--- src/rtl/dac_ctrl_pkg.sv ---
// Shared types and defaults for the dual-channel parallel DAC write scheduler.
package dac_ctrl_pkg;

    typedef enum logic [2:0] {
        IDLE  = 3'd0,
        SETUP = 3'd1,
        WRITE = 3'd2,
        HOLD  = 3'd3,
        LOAD  = 3'd4
    } dac_state_e;

    localparam logic CH_A = 1'b0;
    localparam logic CH_B = 1'b1;

    localparam int DEF_SETUP_CYC = 4;
    localparam int DEF_WR_CYC    = 50;
    localparam int DEF_HOLD_CYC  = 30;
    localparam int DEF_LOAD_CYC  = 8;
    localparam int DEF_CNT_W     = 8;

    // Round-robin pick: a sole requester wins, a tie goes to the channel not granted last.
    function automatic logic rr_pick(input logic req_a, input logic req_b, input logic last);
        if (req_a && req_b) begin
            return ~last;
        end
        return req_b ? CH_B : CH_A;
    endfunction

endpackage

--- src/rtl/dac_rr_arb.sv ---
// Two-way round-robin arbiter; the last-grant register advances only when the FSM takes a grant.
module dac_rr_arb
    import dac_ctrl_pkg::*;
(
    input  logic clk,
    input  logic rst,
    input  logic req_a,
    input  logic req_b,
    input  logic advance,
    output logic gnt_valid,
    output logic gnt_ch
);

    logic last_q;

    assign gnt_valid = req_a | req_b;
    assign gnt_ch    = rr_pick(req_a, req_b, last_q);

    // Reset to B so that A wins the first tie.
    always_ff @(posedge clk or posedge rst) begin
        if (rst) begin
            last_q <= CH_B;
        end else if (advance && gnt_valid) begin
            last_q <= gnt_ch;
        end
    end

endmodule

--- src/rtl/dac_write_sched.sv ---
// Request/acknowledge write scheduler for an 8-bit dual-channel parallel DAC.
// Optional macro DAC_SYNC_LOAD_EN: pulse ldacn after a burst instead of holding it low.
//
// state | meaning
// IDLE  | bus released, waiting for a request
// SETUP | csn low, data and channel stable before the write strobe
// WRITE | csn and wrn low
// HOLD  | wrn high, data held; ack on the final cycle
// LOAD  | csn high, ldacn low (DAC_SYNC_LOAD_EN builds only)
module dac_write_sched
    import dac_ctrl_pkg::*;
#(
    parameter int SETUP_CYC = DEF_SETUP_CYC,
    parameter int WR_CYC    = DEF_WR_CYC,
    parameter int HOLD_CYC  = DEF_HOLD_CYC,
    parameter int LOAD_CYC  = DEF_LOAD_CYC,
    parameter int CNT_W     = DEF_CNT_W
)
(
    input  logic       clk,
    input  logic       rst,
    input  logic       req_a,
    input  logic [7:0] data_a,
    output logic       ack_a,
    input  logic       req_b,
    input  logic [7:0] data_b,
    output logic       ack_b,
    output logic       busy,
    output logic       dac_csn,
    output logic       dac_wrn,
    output logic       dac_ldacn,
    output logic       dac_a_b,
    output logic [7:0] dac_d
);

    localparam logic [CNT_W-1:0] SETUP_LAST = CNT_W'(SETUP_CYC - 1);
    localparam logic [CNT_W-1:0] WR_LAST    = CNT_W'(WR_CYC - 1);
    localparam logic [CNT_W-1:0] HOLD_LAST  = CNT_W'(HOLD_CYC - 1);
    localparam logic [CNT_W-1:0] LOAD_LAST  = CNT_W'(LOAD_CYC - 1);

    dac_state_e       state_q;
    dac_state_e       state_d;
    logic [CNT_W-1:0] cnt_q;
    logic [CNT_W-1:0] cnt_d;
    logic             gnt_valid;
    logic             gnt_ch;
    logic             grant;
    logic             ch_d;
    logic [7:0]       d_d;
    logic             ack_fire;

`ifdef DAC_SYNC_LOAD_EN
    logic             other_req;

    // The acked requester still holds req during HOLD, so only the other channel counts as pending.
    assign other_req = (dac_a_b == CH_A) ? req_b : req_a;
`endif

    dac_rr_arb u_arb (
        .clk       (clk),
        .rst       (rst),
        .req_a     (req_a),
        .req_b     (req_b),
        .advance   (grant),
        .gnt_valid (gnt_valid),
        .gnt_ch    (gnt_ch)
    );

    always_ff @(posedge clk or posedge rst) begin
        if (rst) begin
            state_q <= IDLE;
            cnt_q   <= '0;
        end else begin
            state_q <= state_d;
            cnt_q   <= cnt_d;
        end
    end

    always_comb begin
        state_d = state_q;
        cnt_d   = cnt_q + 1'b1;
        grant   = 1'b0;
        case (state_q)
            IDLE: begin
                cnt_d = '0;
                if (gnt_valid) begin
                    grant   = 1'b1;
                    state_d = SETUP;
                end
            end
            SETUP: begin
                if (cnt_q == SETUP_LAST) begin
                    state_d = WRITE;
                    cnt_d   = '0;
                end
            end
            WRITE: begin
                if (cnt_q == WR_LAST) begin
                    state_d = HOLD;
                    cnt_d   = '0;
                end
            end
            HOLD: begin
                if (cnt_q == HOLD_LAST) begin
                    cnt_d = '0;
`ifdef DAC_SYNC_LOAD_EN
                    state_d = other_req ? IDLE : LOAD;
`else
                    state_d = IDLE;
`endif
                end
            end
            LOAD: begin
                if (cnt_q == LOAD_LAST) begin
                    state_d = IDLE;
                    cnt_d   = '0;
                end
            end
            default: begin
                state_d = IDLE;
                cnt_d   = '0;
            end
        endcase
    end

    // Outputs are registered from next-state so pins change on the same edge as the state.
    always_comb begin
        ch_d     = grant ? gnt_ch : dac_a_b;
        d_d      = dac_d;
        if (grant) begin
            d_d = (gnt_ch == CH_B) ? data_b : data_a;
        end
        ack_fire = (state_d == HOLD) && (cnt_d == HOLD_LAST);
    end

    always_ff @(posedge clk or posedge rst) begin
        if (rst) begin
            dac_csn   <= 1'b1;
            dac_wrn   <= 1'b1;
            dac_a_b   <= CH_A;
            dac_d     <= '0;
            ack_a     <= 1'b0;
            ack_b     <= 1'b0;
            busy      <= 1'b0;
`ifdef DAC_SYNC_LOAD_EN
            dac_ldacn <= 1'b1;
`else
            dac_ldacn <= 1'b0;
`endif
        end else begin
            dac_csn   <= !((state_d == SETUP) || (state_d == WRITE) || (state_d == HOLD));
            dac_wrn   <= (state_d != WRITE);
            dac_a_b   <= ch_d;
            dac_d     <= d_d;
            ack_a     <= ack_fire && (ch_d == CH_A);
            ack_b     <= ack_fire && (ch_d == CH_B);
            busy      <= (state_d != IDLE);
`ifdef DAC_SYNC_LOAD_EN
            dac_ldacn <= (state_d != LOAD);
`else
            dac_ldacn <= 1'b0;
`endif
        end
    end

endmodule

--- config.mk ---
export PLATFORM = asap7
export DESIGN_NAME = dac_write_sched
export DESIGN_NICKNAME = d
export VERILOG_FILES = /design/src/rtl/dac_ctrl_pkg.sv /design/src/rtl/dac_rr_arb.sv /design/src/rtl/dac_write_sched.sv
export SDC_FILE = /design/constraint.sdc
export NUM_CORES = 1
export LEC_CHECK = 0
export BUFFER_PORTS_ARGS = -buffer_cell BUFx2_ASAP7_75t_R
export CORE_ASPECT_RATIO = 2
export CORE_MARGIN = 1.2
export CORE_UTILIZATION = 59
export CORNER = WC
export DETAILED_ROUTE_END_ITERATION = 6
export HOLD_SLACK_MARGIN = 6.0
export PLACE_DENSITY = 0.85
export SYNTH_ARGS = -nofsm -noshare
export SYNTH_HDL_FRONTEND = slang
export SYNTH_SLANG_ARGS = --single-unit
export TNS_END_PERCENT = 30
--- constraint.sdc ---
# times in ps, capacitances in fF
create_clock -name clk -period 810 [get_ports clk]
set_input_delay 81 -clock clk [delete_from_list [all_inputs] [get_ports clk]]
set_output_delay 81 -clock clk [all_outputs]
set_load 1 [all_outputs]
==> report_table.html, run 1 <==
<table>
<tr><th>Metric</th><th>Value</th></tr>
<tr><th colspan="2">Status</th></tr>
<tr><td>Run status</td><td>finished clean</td></tr>
<tr><th colspan="2">Layout</th></tr>
<tr><td>Number of nets in the finished design</td><td>about 230</td></tr>
<tr><td>Area taken by flip-flops and latches</td><td>9.86 µm²</td></tr>
<tr><td>Area taken by multi-input logic gates</td><td>~9 µm²</td></tr>
<tr><td>Proportion of layout cells with a drive suffix above 1</td><td>roughly a third</td></tr>
<tr><td>Diodes inserted</td><td>0</td></tr>
<tr><td>Non-filler cells, final</td><td>approximately 270</td></tr>
<tr><td>Synth-to-layout area growth</td><td>23.5%</td></tr>
<tr><td>Number of fill cells</td><td>~190</td></tr>
<tr><th colspan="2">STA</th></tr>
<tr><td>Final worst-path cycle share</td><td>between 50% and 60%</td></tr>
<tr><td>Final setup fails</td><td>0</td></tr>
<tr><td>Final number of hold-violating endpoints</td><td>0</td></tr>
<tr><td>Worst slew margin</td><td>45.0%</td></tr>
<tr><td>Period minus WS final</td><td>approximately 460 ps</td></tr>
<tr><td>Setup clock skew after layout</td><td>7.55 ps</td></tr>
<tr><td>Max Clock Freq</td><td>2160 MHz</td></tr>
<tr><td>Transition at the pin with the smallest max-transition slack</td><td>176 ps</td></tr>
<tr><td>Slew Viols, Final</td><td>0</td></tr>
<tr><td>Setup TNS after final layout</td><td>0 ps</td></tr>
<tr><td>Setup repair after global routing missed its margin</td><td>no</td></tr>
<tr><th colspan="2">Synth</th></tr>
<tr><td>Synthesized area per cell</td><td>roughly 0.13 µm²</td></tr>
<tr><td>Top cell type's share of synthesized area</td><td>between 40% and 50%</td></tr>
<tr><td>Yosys synthesis warning count</td><td>1</td></tr>
<tr><td>Async S/R FF share, synth</td><td>100%</td></tr>
<tr><td>Netlist area before placement</td><td>between 20 and 25 µm²</td></tr>
<tr><td>Flip-flop and latch count after synthesis</td><td>26</td></tr>
<tr><td>Most numerous cell in the Yosys netlist</td><td>INVx1_ASAP7_75t_R</td></tr>
<tr><td>Synth cell count leaders</td><td>INVx1_ASAP7_75t_R (35), DFFASRHQNx1_ASAP7_75t_R (26), NAND2x1_ASAP7_75t_R (12), OA211x2_ASAP7_75t_R (12), AOI21x1_ASAP7_75t_R (9)</td></tr>
<tr><td>Number of standard cells after synthesis</td><td>157</td></tr>
<tr><td>Number of unique standard cell types used by synthesis</td><td>28</td></tr>
<tr><td>Portion of the post-synthesis area used by sequential elements</td><td>between 40% and 50%</td></tr>
<tr><td>Most used flip-flop cell after synthesis</td><td>DFFASRHQNx1_ASAP7_75t_R</td></tr>
<tr><td>Largest cells by area after synthesis</td><td>DFFASRHQNx1_ASAP7_75t_R (47%), INVx1_ASAP7_75t_R (7.3%), OA211x2_ASAP7_75t_R (6.6%)</td></tr>
<tr><td>Leading area contributor after synthesis</td><td>DFFASRHQNx1_ASAP7_75t_R</td></tr>
<tr><th colspan="2">Critical path</th></tr>
<tr><td>Cell chain of the critical path</td><td>OR3x1 &gt; OR5x1 &gt; AO32x1 &gt; OR3x1 &gt; AND2x2</td></tr>
<tr><td>WP buf/inv</td><td>0</td></tr>
<tr><td>Largest stage delay on the critical path</td><td>approximately 140 ps</td></tr>
<tr><td>Endpoint type of the worst setup path</td><td>flip-flop</td></tr>
<tr><td>CP dominant cell by count</td><td>OR3x1_ASAP7_75t_R</td></tr>
<tr><td>Worst Path Class, Setup</td><td>reg2reg</td></tr>
<tr><td>Startpoint Class</td><td>flip-flop</td></tr>
<tr><td>Kind of cell with the highest combined delay on the critical path</td><td>simple AND/OR/NAND/NOR gates</td></tr>
<tr><td>Worst-path cell with the longest stage delay</td><td>DFFASRHQNx1_ASAP7_75t_R</td></tr>
<tr><td>Max Fanout on Critical Path</td><td>8</td></tr>
<tr><td>Endpoint required time on the critical path</td><td>~900 ps</td></tr>
<tr><td>Crit path arrival time</td><td>~530 ps</td></tr>
<tr><th colspan="2">Floorplanning</th></tr>
<tr><td>Core footprint</td><td>33.7 µm²</td></tr>
<tr><td>Initial standard-cell utilization of the core</td><td>between 60% and 70%</td></tr>
<tr><td>Count of pins on the block boundary</td><td>35</td></tr>
<tr><td>Cell row count</td><td>30</td></tr>
<tr><td>Die width</td><td>around 6.6 µm</td></tr>
<tr><td>Vertical die dimension</td><td>10.9 µm</td></tr>
<tr><td>Die Outline Area</td><td>just over 70 µm²</td></tr>
<tr><th colspan="2">Drt</th></tr>
<tr><td>Number of detailed-routing iterations run before antenna repair</td><td>3</td></tr>
<tr><td>DRC violation count after routing</td><td>0</td></tr>
<tr><td>Vias</td><td>1558</td></tr>
<tr><td>Final routed wire length divided by cell count</td><td>around 1.5 µm</td></tr>
<tr><td>1st-iter DRT viols</td><td>between 70 and 80</td></tr>
<tr><td>Remaining antenna violation count after routing</td><td>0</td></tr>
<tr><td>Final routed wirelength across all metal layers</td><td>413 µm</td></tr>
<tr><td>Via-per-instance ratio</td><td>approximately 5.7</td></tr>
<tr><th colspan="2">GRT</th></tr>
<tr><td>Pin count of the biggest net entering global routing</td><td>27</td></tr>
<tr><td>Wire length of the first global-routing pass</td><td>677 µm</td></tr>
<tr><td>Sum of overflow across all layers after global routing</td><td>0</td></tr>
<tr><td>Tot GR Track Use</td><td>under 10%</td></tr>
<tr><td>Via count of the first global-routing pass</td><td>~1500</td></tr>
<tr><th colspan="2">Place</th></tr>
<tr><td>Final RePlAce weighted congestion</td><td>between 0.5 and 0.6</td></tr>
<tr><td>Number of instances in the placed design</td><td>269</td></tr>
<tr><td>Port bufs</td><td>33</td></tr>
<tr><td>HPWL after detailed placement</td><td>between 300 and 400 µm</td></tr>
<tr><th colspan="2">CTS</th></tr>
<tr><td>Clock tree from TritonCTS</td><td>built</td></tr>
<tr><td>Number of hold-repair buffers added at the cts stage</td><td>0</td></tr>
<tr><td>Number of clock buffers inserted by TritonCTS</td><td>3</td></tr>
<tr><td>Count of buffers added by post-CTS timing repair for setup</td><td>0</td></tr>
<tr><td>Clock insertion delay at the later pin of the skew report</td><td>roughly 71 ps</td></tr>
<tr><td>Total of cells resized after clock tree synthesis</td><td>0</td></tr>
<tr><td>Number of sinks driven by the clock tree</td><td>26</td></tr>
<tr><td>Maximum level of the CTS H-tree</td><td>1</td></tr>
<tr><td>Root Buffer Master</td><td>BUFx2_ASAP7_75t_R</td></tr>
<tr><td>Clk pin slew, worst setup/hold paths</td><td>~60 ps</td></tr>
<tr><td>Maximum clock path buffer count</td><td>2</td></tr>
<tr><th colspan="2">Power and ir drop</th></tr>
<tr><td>Power consumption</td><td>about 0.12 mW</td></tr>
<tr><td>Leakage power total</td><td>230 nW</td></tr>
<tr><td>Peak VDD IR</td><td>~1700 µV</td></tr>
<tr><td>PD cells</td><td>between 4000 and 5000 mW/mm²</td></tr>
<tr><th colspan="2">Min path</th></tr>
<tr><td>Worst hold path class</td><td>in2reg</td></tr>
<tr><th colspan="2">Job</th></tr>
<tr><td>Maximum Capacitance Violations</td><td>0</td></tr>
</table>
-- stage by stage --
step | utilization [%] | worst slack [ps] | hold slack (ps) | instance area, µm²
finish | 77.2 | 347 | 55.7 | 26.0
global route | 77.2 | 346 | 52.1 | 26.0
CTS | 77.2 | 356 | 56.4 | 26.0
detailed placement | 76.6 | 365 | 84.7 | 25.8
global placement | 76.6 | 370 | 82.9 | 25.8
floorplan | - | 391 | 80.7 | 22.2
-- state kept, by name, summed over array words and instances, names as in the netlist --
signal / cells
dac_csn: 1
dac_d: 8
ack_b: 1
u_arb.last_q: 1
cnt_q: 8
state_q: 3
dac_wrn: 1
busy: 1
ack_a: 1
dac_a_b: 1
-- logic make-up after synthesis --
logic type | after synthesis | synth area share, %
buffers and inverters | 42 | 10.1
xor gates and xnor gates | 4 | 3.04
DFF | 26 | 46.8
and+or+nand+nor | 55 | 24.0
other | 2 | 0.415
AOI/OAI and AO/OA | 28 | 15.6
-- area by class of cell --
type | instances | area share [%]
flip-flops and latches | 26 | 37.9
repair buffers | 34 | 9.53
inverters | 35 | 5.89
well taps | 60 | 6.73
clock buffers | 3 | 0.841
tie cells | 27 | 4.54
multi-input cells | 87 | 34.6
-- cell usage in the layout, fill, tap and decap left out, drive strengths merged --
cell        n
AND2        7
TIELO       1
DFFASRHQN  26
INV        35
AND5        2
AO21        2
AND4        3
NAND2      12
OAI21       2
AND3        8
OR5         2
OR4         3
AOI21       9
OA31        1
AO32        1
OA211      12
NOR2        7
OR3         8
TIEHI      26
XNOR2       4
OR2         3
BUF        37
OA21        1
-- power breakdown --
| group | leakage, nW | switching [mW] | total, mW | internal, mW |
|---|---|---|---|---|
| Combinational | 168 | 0.0304 | 0.0600 | 0.0294 |
| Sequential | 59.4 | 0.00970 | 0.0508 | 0.0411 |
| Clock | 2.83 | 0.00774 | 0.0108 | 0.00301 |
-- worst reg2reg max path, stage by stage (launching register included) --
cell and delay, ps:
DFFASRHQNx1_ASAP7_75t_R 142, OR3x1_ASAP7_75t_R 69, OR5x1_ASAP7_75t_R 80, AO32x1_ASAP7_75t_R 66
OR3x1_ASAP7_75t_R 65, AND2x2_ASAP7_75t_R 40
-- layer usage --
layer / wire (µm) / global-route usage [%]
M7: 0 / 0
M4: 26 / 1.32
M2: 114 / 12.5
M6: 0 / 0
M5: 46 / 5.51
M3: 225 / 16.0
-- path summary, 6_finish.rpt --
| path | to | slack (ps) | from | cells past startpoint |
|---|---|---|---|---|
| max | cnt_q[4] | 347 | cnt_q[0] | 5 |
| min | dac_d[4] | 56 | data_a[4] | 4 |
| max reg2reg | cnt_q[4] | 347 | cnt_q[0] | 5 |
| min reg2reg | dac_d[4] | 82 | dac_d[4] | 1 |
| max in group asynchronous | dac_csn | 652 | rst | 3 |
| min in group asynchronous | dac_d[6] | 64 | rst | 3 |
Power figures use the tool's default switching activity.
==> run 2, diff against run 1 <==
--- a/config.mk
+++ b/config.mk
@@ -5,14 +5,15 @@
 export SDC_FILE = /design/constraint.sdc
 export NUM_CORES = 1
 export LEC_CHECK = 0
+export ABC_AREA = 1
 export BUFFER_PORTS_ARGS = -buffer_cell BUFx2_ASAP7_75t_R
 export CORE_ASPECT_RATIO = 2
 export CORE_MARGIN = 1.2
-export CORE_UTILIZATION = 59
+export CORE_UTILIZATION = 56
 export CORNER = WC
 export DETAILED_ROUTE_END_ITERATION = 6
 export HOLD_SLACK_MARGIN = 6.0
-export PLACE_DENSITY = 0.85
+export PLACE_DENSITY = 0.8
 export SYNTH_ARGS = -nofsm -noshare
 export SYNTH_HDL_FRONTEND = slang
 export SYNTH_SLANG_ARGS = --single-unit
==> constraint.sdc (replaced) <==
# times in ps, capacitances in fF
create_clock -name clk -period 430 [get_ports clk]
set_input_delay 43 -clock clk [delete_from_list [all_inputs] [get_ports clk]]
set_output_delay 43 -clock clk [all_outputs]
set_load 1 [all_outputs]
==> run 2 against run 1 <==
  * Area after synthesis is 15% higher
  * Register-to-register slack lost 340 ps
  * Critical path depth increased by 4
  * Utilization grew 1.8 points
  * Non-clock buffer count grew 32
==> report_table.html, run 2 <==
<table>
<tr><th>Metric</th><th>Value</th></tr>
<tr><th colspan="2">GRT</th></tr>
<tr><td>M4 usage in global routing</td><td>1.61% (was 1.32%)</td></tr>
<tr><td>Sum of overflow across all layers after global routing</td><td>0 (unchanged)</td></tr>
<tr><td>Top Usage Layer GRT</td><td>M3 (unchanged)</td></tr>
<tr><td>Pin count of the biggest net entering global routing</td><td>16 (was 27)</td></tr>
<tr><td>Wire length of the first global-routing pass</td><td>779 µm (was 677 µm)</td></tr>
<tr><td>Via count of the first global-routing pass</td><td>1728 (was 1520)</td></tr>
<tr><td>M3 global-route usage</td><td>19.2% (was 16.0%)</td></tr>
<tr><td>M2 track demand over resource</td><td>12.5% (about the same)</td></tr>
<tr><td>Tot GR Track Use</td><td>7.52% (was 7.32%)</td></tr>
<tr><th colspan="2">Drt</th></tr>
<tr><td>Final routed wirelength across all metal layers</td><td>505 µm (was 413 µm)</td></tr>
<tr><td>DRC violation count after routing</td><td>0 (unchanged)</td></tr>
<tr><td>1st-iter DRT viols</td><td>27 (was 71)</td></tr>
<tr><td>Number of detailed-routing iterations run before antenna repair</td><td>2 (was 3)</td></tr>
<tr><td>Remaining antenna violation count after routing</td><td>0 (unchanged)</td></tr>
<tr><td>Via-per-instance ratio</td><td>5.18 (was 5.73)</td></tr>
<tr><td>Final routed wire length divided by cell count</td><td>1.46 µm (was 1.52 µm)</td></tr>
<tr><td>Routed M3 length</td><td>303 µm (was 225 µm)</td></tr>
<tr><td>Detailed-routed wire length on M4</td><td>32 µm (was 26 µm)</td></tr>
<tr><td>Wl on M2</td><td>150 µm (was 114 µm)</td></tr>
<tr><td>Vias</td><td>1786 (was 1558)</td></tr>
<tr><th colspan="2">STA</th></tr>
<tr><td>Worst hold slack after final layout</td><td>20.4 ps (was 55.7 ps)</td></tr>
<tr><td>Period minus WS final</td><td>422 ps (was 463 ps)</td></tr>
<tr><td>Transition at the pin with the smallest max-transition slack</td><td>182 ps (was 176 ps)</td></tr>
<tr><td>Worst slew margin</td><td>43.0% (was 45.0%)</td></tr>
<tr><td>Slew Viols, Final</td><td>0 (unchanged)</td></tr>
<tr><td>Max Clock Freq</td><td>2370 MHz (was 2160 MHz)</td></tr>
<tr><td>Final Worst Setup Slack</td><td>8.36 ps (was 347 ps)</td></tr>
<tr><td>Final number of hold-violating endpoints</td><td>0 (unchanged)</td></tr>
<tr><td>Setup repair after global routing missed its margin</td><td>yes (was no)</td></tr>
<tr><td>Final setup fails</td><td>0 (unchanged)</td></tr>
<tr><td>Final worst-path cycle share</td><td>98.1% (was 57.1%)</td></tr>
<tr><td>Setup clock skew after layout</td><td>9.09 ps (was 7.55 ps)</td></tr>
<tr><th colspan="2">Floorplanning</th></tr>
<tr><td>Die width</td><td>7.06 µm (was 6.63 µm)</td></tr>
<tr><td>Vertical die dimension</td><td>11.7 µm (was 10.9 µm)</td></tr>
<tr><td>Core footprint</td><td>40.9 µm² (was 33.7 µm²)</td></tr>
<tr><td>Die Outline Area</td><td>82.7 µm² (was 71.9 µm²)</td></tr>
<tr><td>Initial standard-cell utilization of the core</td><td>59.5% (was 62.6%)</td></tr>
<tr><td>Count of pins on the block boundary</td><td>35 (unchanged)</td></tr>
<tr><td>Cell row count</td><td>33 (was 30)</td></tr>
<tr><th colspan="2">Synth</th></tr>
<tr><td>Most used flip-flop cell after synthesis</td><td>DFFASRHQNx1_ASAP7_75t_R (unchanged)</td></tr>
<tr><td>Number of standard cells after synthesis</td><td>190 (was 157)</td></tr>
<tr><td>Area fraction in compound gates after synthesis</td><td>19.1% (was 15.6%)</td></tr>
<tr><td>Number of unique standard cell types used by synthesis</td><td>24 (was 28)</td></tr>
<tr><td>Top cell type's share of synthesized area</td><td>40.5% (was 46.8%)</td></tr>
<tr><td>Portion of the post-synthesis area used by sequential elements</td><td>40.5% (was 46.8%)</td></tr>
<tr><td>Simple-gate share of the synthesized area</td><td>26.7% (was 24.0%)</td></tr>
<tr><td>Yosys synthesis warning count</td><td>1 (unchanged)</td></tr>
<tr><td>Combinational family with the most area after synthesis</td><td>simple AND/OR/NAND/NOR gates (unchanged)</td></tr>
<tr><td>Synth cell count leaders</td><td>INVx1_ASAP7_75t_R (36), DFFASRHQNx1_ASAP7_75t_R (26), NAND2x1_ASAP7_75t_R (24) (was INVx1_ASAP7_75t_R (35), DFFASRHQNx1_ASAP7_75t_R (26), NAND2x1_ASAP7_75t_R (12), OA211x2_ASAP7_75t_R (12), AOI21x1_ASAP7_75t_R (9))</td></tr>
<tr><td>Adder and majority cell fraction of the synthesized area</td><td>0% (unchanged)</td></tr>
<tr><td>Netlist area before placement</td><td>24.3 µm² (was 21.1 µm²)</td></tr>
<tr><td>Flip-flop and latch count after synthesis</td><td>26 (unchanged)</td></tr>
<tr><td>Async S/R FF share, synth</td><td>100% (unchanged)</td></tr>
<tr><td>Largest cells by area after synthesis</td><td>DFFASRHQNx1_ASAP7_75t_R (41%), NAND2x1_ASAP7_75t_R (8.6%), AO21x1_ASAP7_75t_R (6.8%) (was DFFASRHQNx1_ASAP7_75t_R (47%), INVx1_ASAP7_75t_R (7.3%), OA211x2_ASAP7_75t_R (6.6%))</td></tr>
<tr><td>Synthesized area per cell</td><td>0.128 µm² (was 0.134 µm²)</td></tr>
<tr><td>XOR/XNOR share of the synthesized area</td><td>2.64% (was 3.04%)</td></tr>
<tr><td>Most numerous cell in the Yosys netlist</td><td>INVx1_ASAP7_75t_R (unchanged)</td></tr>
<tr><td>Leading area contributor after synthesis</td><td>DFFASRHQNx1_ASAP7_75t_R (unchanged)</td></tr>
<tr><th colspan="2">Critical path</th></tr>
<tr><td>Endpoint required time on the critical path</td><td>489 ps (was 881 ps)</td></tr>
<tr><td>Worst Path Class, Setup</td><td>reg2reg (unchanged)</td></tr>
<tr><td>Endpoint type of the worst setup path</td><td>flip-flop (unchanged)</td></tr>
<tr><td>Max Fanout on Critical Path</td><td>4 (was 8)</td></tr>
<tr><td>Crit path arrival time</td><td>480 ps (was 534 ps)</td></tr>
<tr><td>Startpoint Class</td><td>flip-flop (unchanged)</td></tr>
<tr><th colspan="2">Layout</th></tr>
<tr><td>Diodes inserted</td><td>0 (unchanged)</td></tr>
<tr><td>Registers with the highest flip-flop counts</td><td>cnt_q x8, dac_d x8, state_q x3 (unchanged)</td></tr>
<tr><td>Synth-to-layout area growth</td><td>32.9% (was 23.5%)</td></tr>
<tr><td>Number of nets in the finished design</td><td>300 (was 234)</td></tr>
<tr><td>Proportion of layout cells with a drive suffix above 1</td><td>38.7% (was 32.1%)</td></tr>
<tr><td>Number of fill cells</td><td>212 (was 188)</td></tr>
<tr><td>Commonest non-fill, non-tap cells in the layout</td><td>BUFx2_ASAP7_75t_R (61), INVx1_ASAP7_75t_R (36), DFFASRHQNx1_ASAP7_75t_R (26), TIEHIx1_ASAP7_75t_R (26), NAND2x1_ASAP7_75t_R (22) (was BUFx2_ASAP7_75t_R (37), INVx1_ASAP7_75t_R (35), DFFASRHQNx1_ASAP7_75t_R (26), TIEHIx1_ASAP7_75t_R (26))</td></tr>
<tr><td>Leading cell type in the layout, fill and taps excluded</td><td>BUFx2_ASAP7_75t_R (unchanged)</td></tr>
<tr><th colspan="2">CTS</th></tr>
<tr><td>Root Buffer Master</td><td>BUFx2_ASAP7_75t_R (unchanged)</td></tr>
<tr><td>Clk pin slew, worst setup/hold paths</td><td>70 ps (was 60 ps)</td></tr>
<tr><td>Number of sinks driven by the clock tree</td><td>26 (unchanged)</td></tr>
<tr><td>Number of clock buffers inserted by TritonCTS</td><td>3 (unchanged)</td></tr>
<tr><td>Clock insertion delay at the later pin of the skew report</td><td>78 ps (was 71 ps)</td></tr>
<tr><td>Maximum clock path buffer count</td><td>2 (unchanged)</td></tr>
<tr><td>Clock tree from TritonCTS</td><td>built (unchanged)</td></tr>
<tr><td>Maximum level of the CTS H-tree</td><td>1 (unchanged)</td></tr>
<tr><th colspan="2">Job</th></tr>
<tr><td>Maximum Capacitance Violations</td><td>0 (unchanged)</td></tr>
<tr><th colspan="2">Power and ir drop</th></tr>
<tr><td>Leakage power total</td><td>415 nW (was 230 nW)</td></tr>
<tr><td>PD cells</td><td>2020 mW/mm² (was 4670 mW/mm²)</td></tr>
<tr><td>Peak VDD IR</td><td>1040 µV (was 1730 µV)</td></tr>
<tr><th colspan="2">Place</th></tr>
<tr><td>Port bufs</td><td>33 (unchanged)</td></tr>
<tr><td>Final RePlAce weighted congestion</td><td>0.525 (was 0.565)</td></tr>
<tr><td>HPWL after detailed placement</td><td>419 µm (was 349 µm)</td></tr>
<tr><td>Worst setup timing slack at the placement stage</td><td>-1.17 ps (was 365 ps)</td></tr>
<tr><th colspan="2">Min path</th></tr>
<tr><td>Worst hold path class</td><td>in2async (was in2reg)</td></tr>
<tr><th colspan="2">Status</th></tr>
<tr><td>Run status</td><td>finished clean (unchanged)</td></tr>
</table>
run 2: cell count changes after synthesis, moves of 10 or more:
cell and change:
AO21x1_ASAP7_75t_R +17, NAND2x1_ASAP7_75t_R +12, OA211x2_ASAP7_75t_R -12, NOR2x1_ASAP7_75t_R +10, OA21x2_ASAP7_75t_R +10
run 2: layer usage:
metal  part of all wire (%)  up-vias
M7                        0        -
M6                        0        0
M5                      3.6        0
M4                      6.3       20
M3                       60       82
M2                       30      958
M1                        -      726
run 2: cell families (layout without fill, tap and decap cells):
logic type,after synthesis,after routing
xor+xnor,4,4
other cells,2,27
flops,26,26
buf+inv,48,112
simple gates,64,64
compound gates,46,46
run 2: stage by stage:
stage	util [%]	setup TNS [ps]	cell area [µm²]	cells	power [mW]
final	79.0	0	32.3	345	0.0653
after global routing	79.0	-9.19	32.3	345	0.0673
after CTS	76.5	0	31.3	334	0.0648
after detailed placement	74.2	-1.60	30.3	323	0.0417
after global placement	74.2	0	30.3	323	0.0417
after floorplan	-	0	25.4	215	0.0389
run 2: area by class of cell:
type / instances / area (µm²) / share of cell area [%]
Multi-Input combinational cell: 114 / 12.0 / 37.0
Sequential cell: 26 / 9.86 / 30.5
Timing Repair Buffer: 66 / 5.16 / 16.0
Inverter: 42 / 1.92 / 5.96
Tap cell: 66 / 1.92 / 5.96
Tie cell: 27 / 1.18 / 3.66
Clock buffer: 3 / 0.219 / 0.677
Clock inverter: 1 / 0.0729 / 0.226
run 2: worst max-delay path: stages, from the launching register on:
cell	delay, ps
DFFASRHQNx1_ASAP7_75t_R	125
INVx2_ASAP7_75t_R	25
NOR2x1_ASAP7_75t_R	27
NAND2x1_ASAP7_75t_R	21
OAI21x1_ASAP7_75t_R	51
NAND2x2_ASAP7_75t_R	35
OR2x2_ASAP7_75t_R	51
NAND2x2_ASAP7_75t_R	24
NAND2x2_ASAP7_75t_R	19
NOR3x1_ASAP7_75t_R	22
run 2: worst paths after layout:
kind	cells past startpoint	slack, ps	endpoint	start
setup / recovery	9	8	ack_a	cnt_q[1]
hold / removal	3	20	dac_a_b	rst
setup reg to reg	9	8	ack_a	cnt_q[1]
hold reg to reg	2	103	dac_d[4]	dac_d[4]
max in group asynchronous	4	279	cnt_q[4]	rst
min in group clk	4	31	dac_d[6]	data_a[6]
run 2: where the power goes:
group	switching, mW	internal, mW	leakage (nW)
sequential	0	0.0342	54.6
clock	0.0170	0.00652	3.89
combinational	0.00407	0.00302	357
run 2: repair_timing:
item / CTS / global route
gates resized for setup: 1 / 2
pin swaps: 0 / 5
endpoints found under the hold margin: 11 / 5
hold buffers: 4 / 5
setup endpoints to repair: 2 / 2
setup buffers: 3 / 6
cloned: 0 / 0
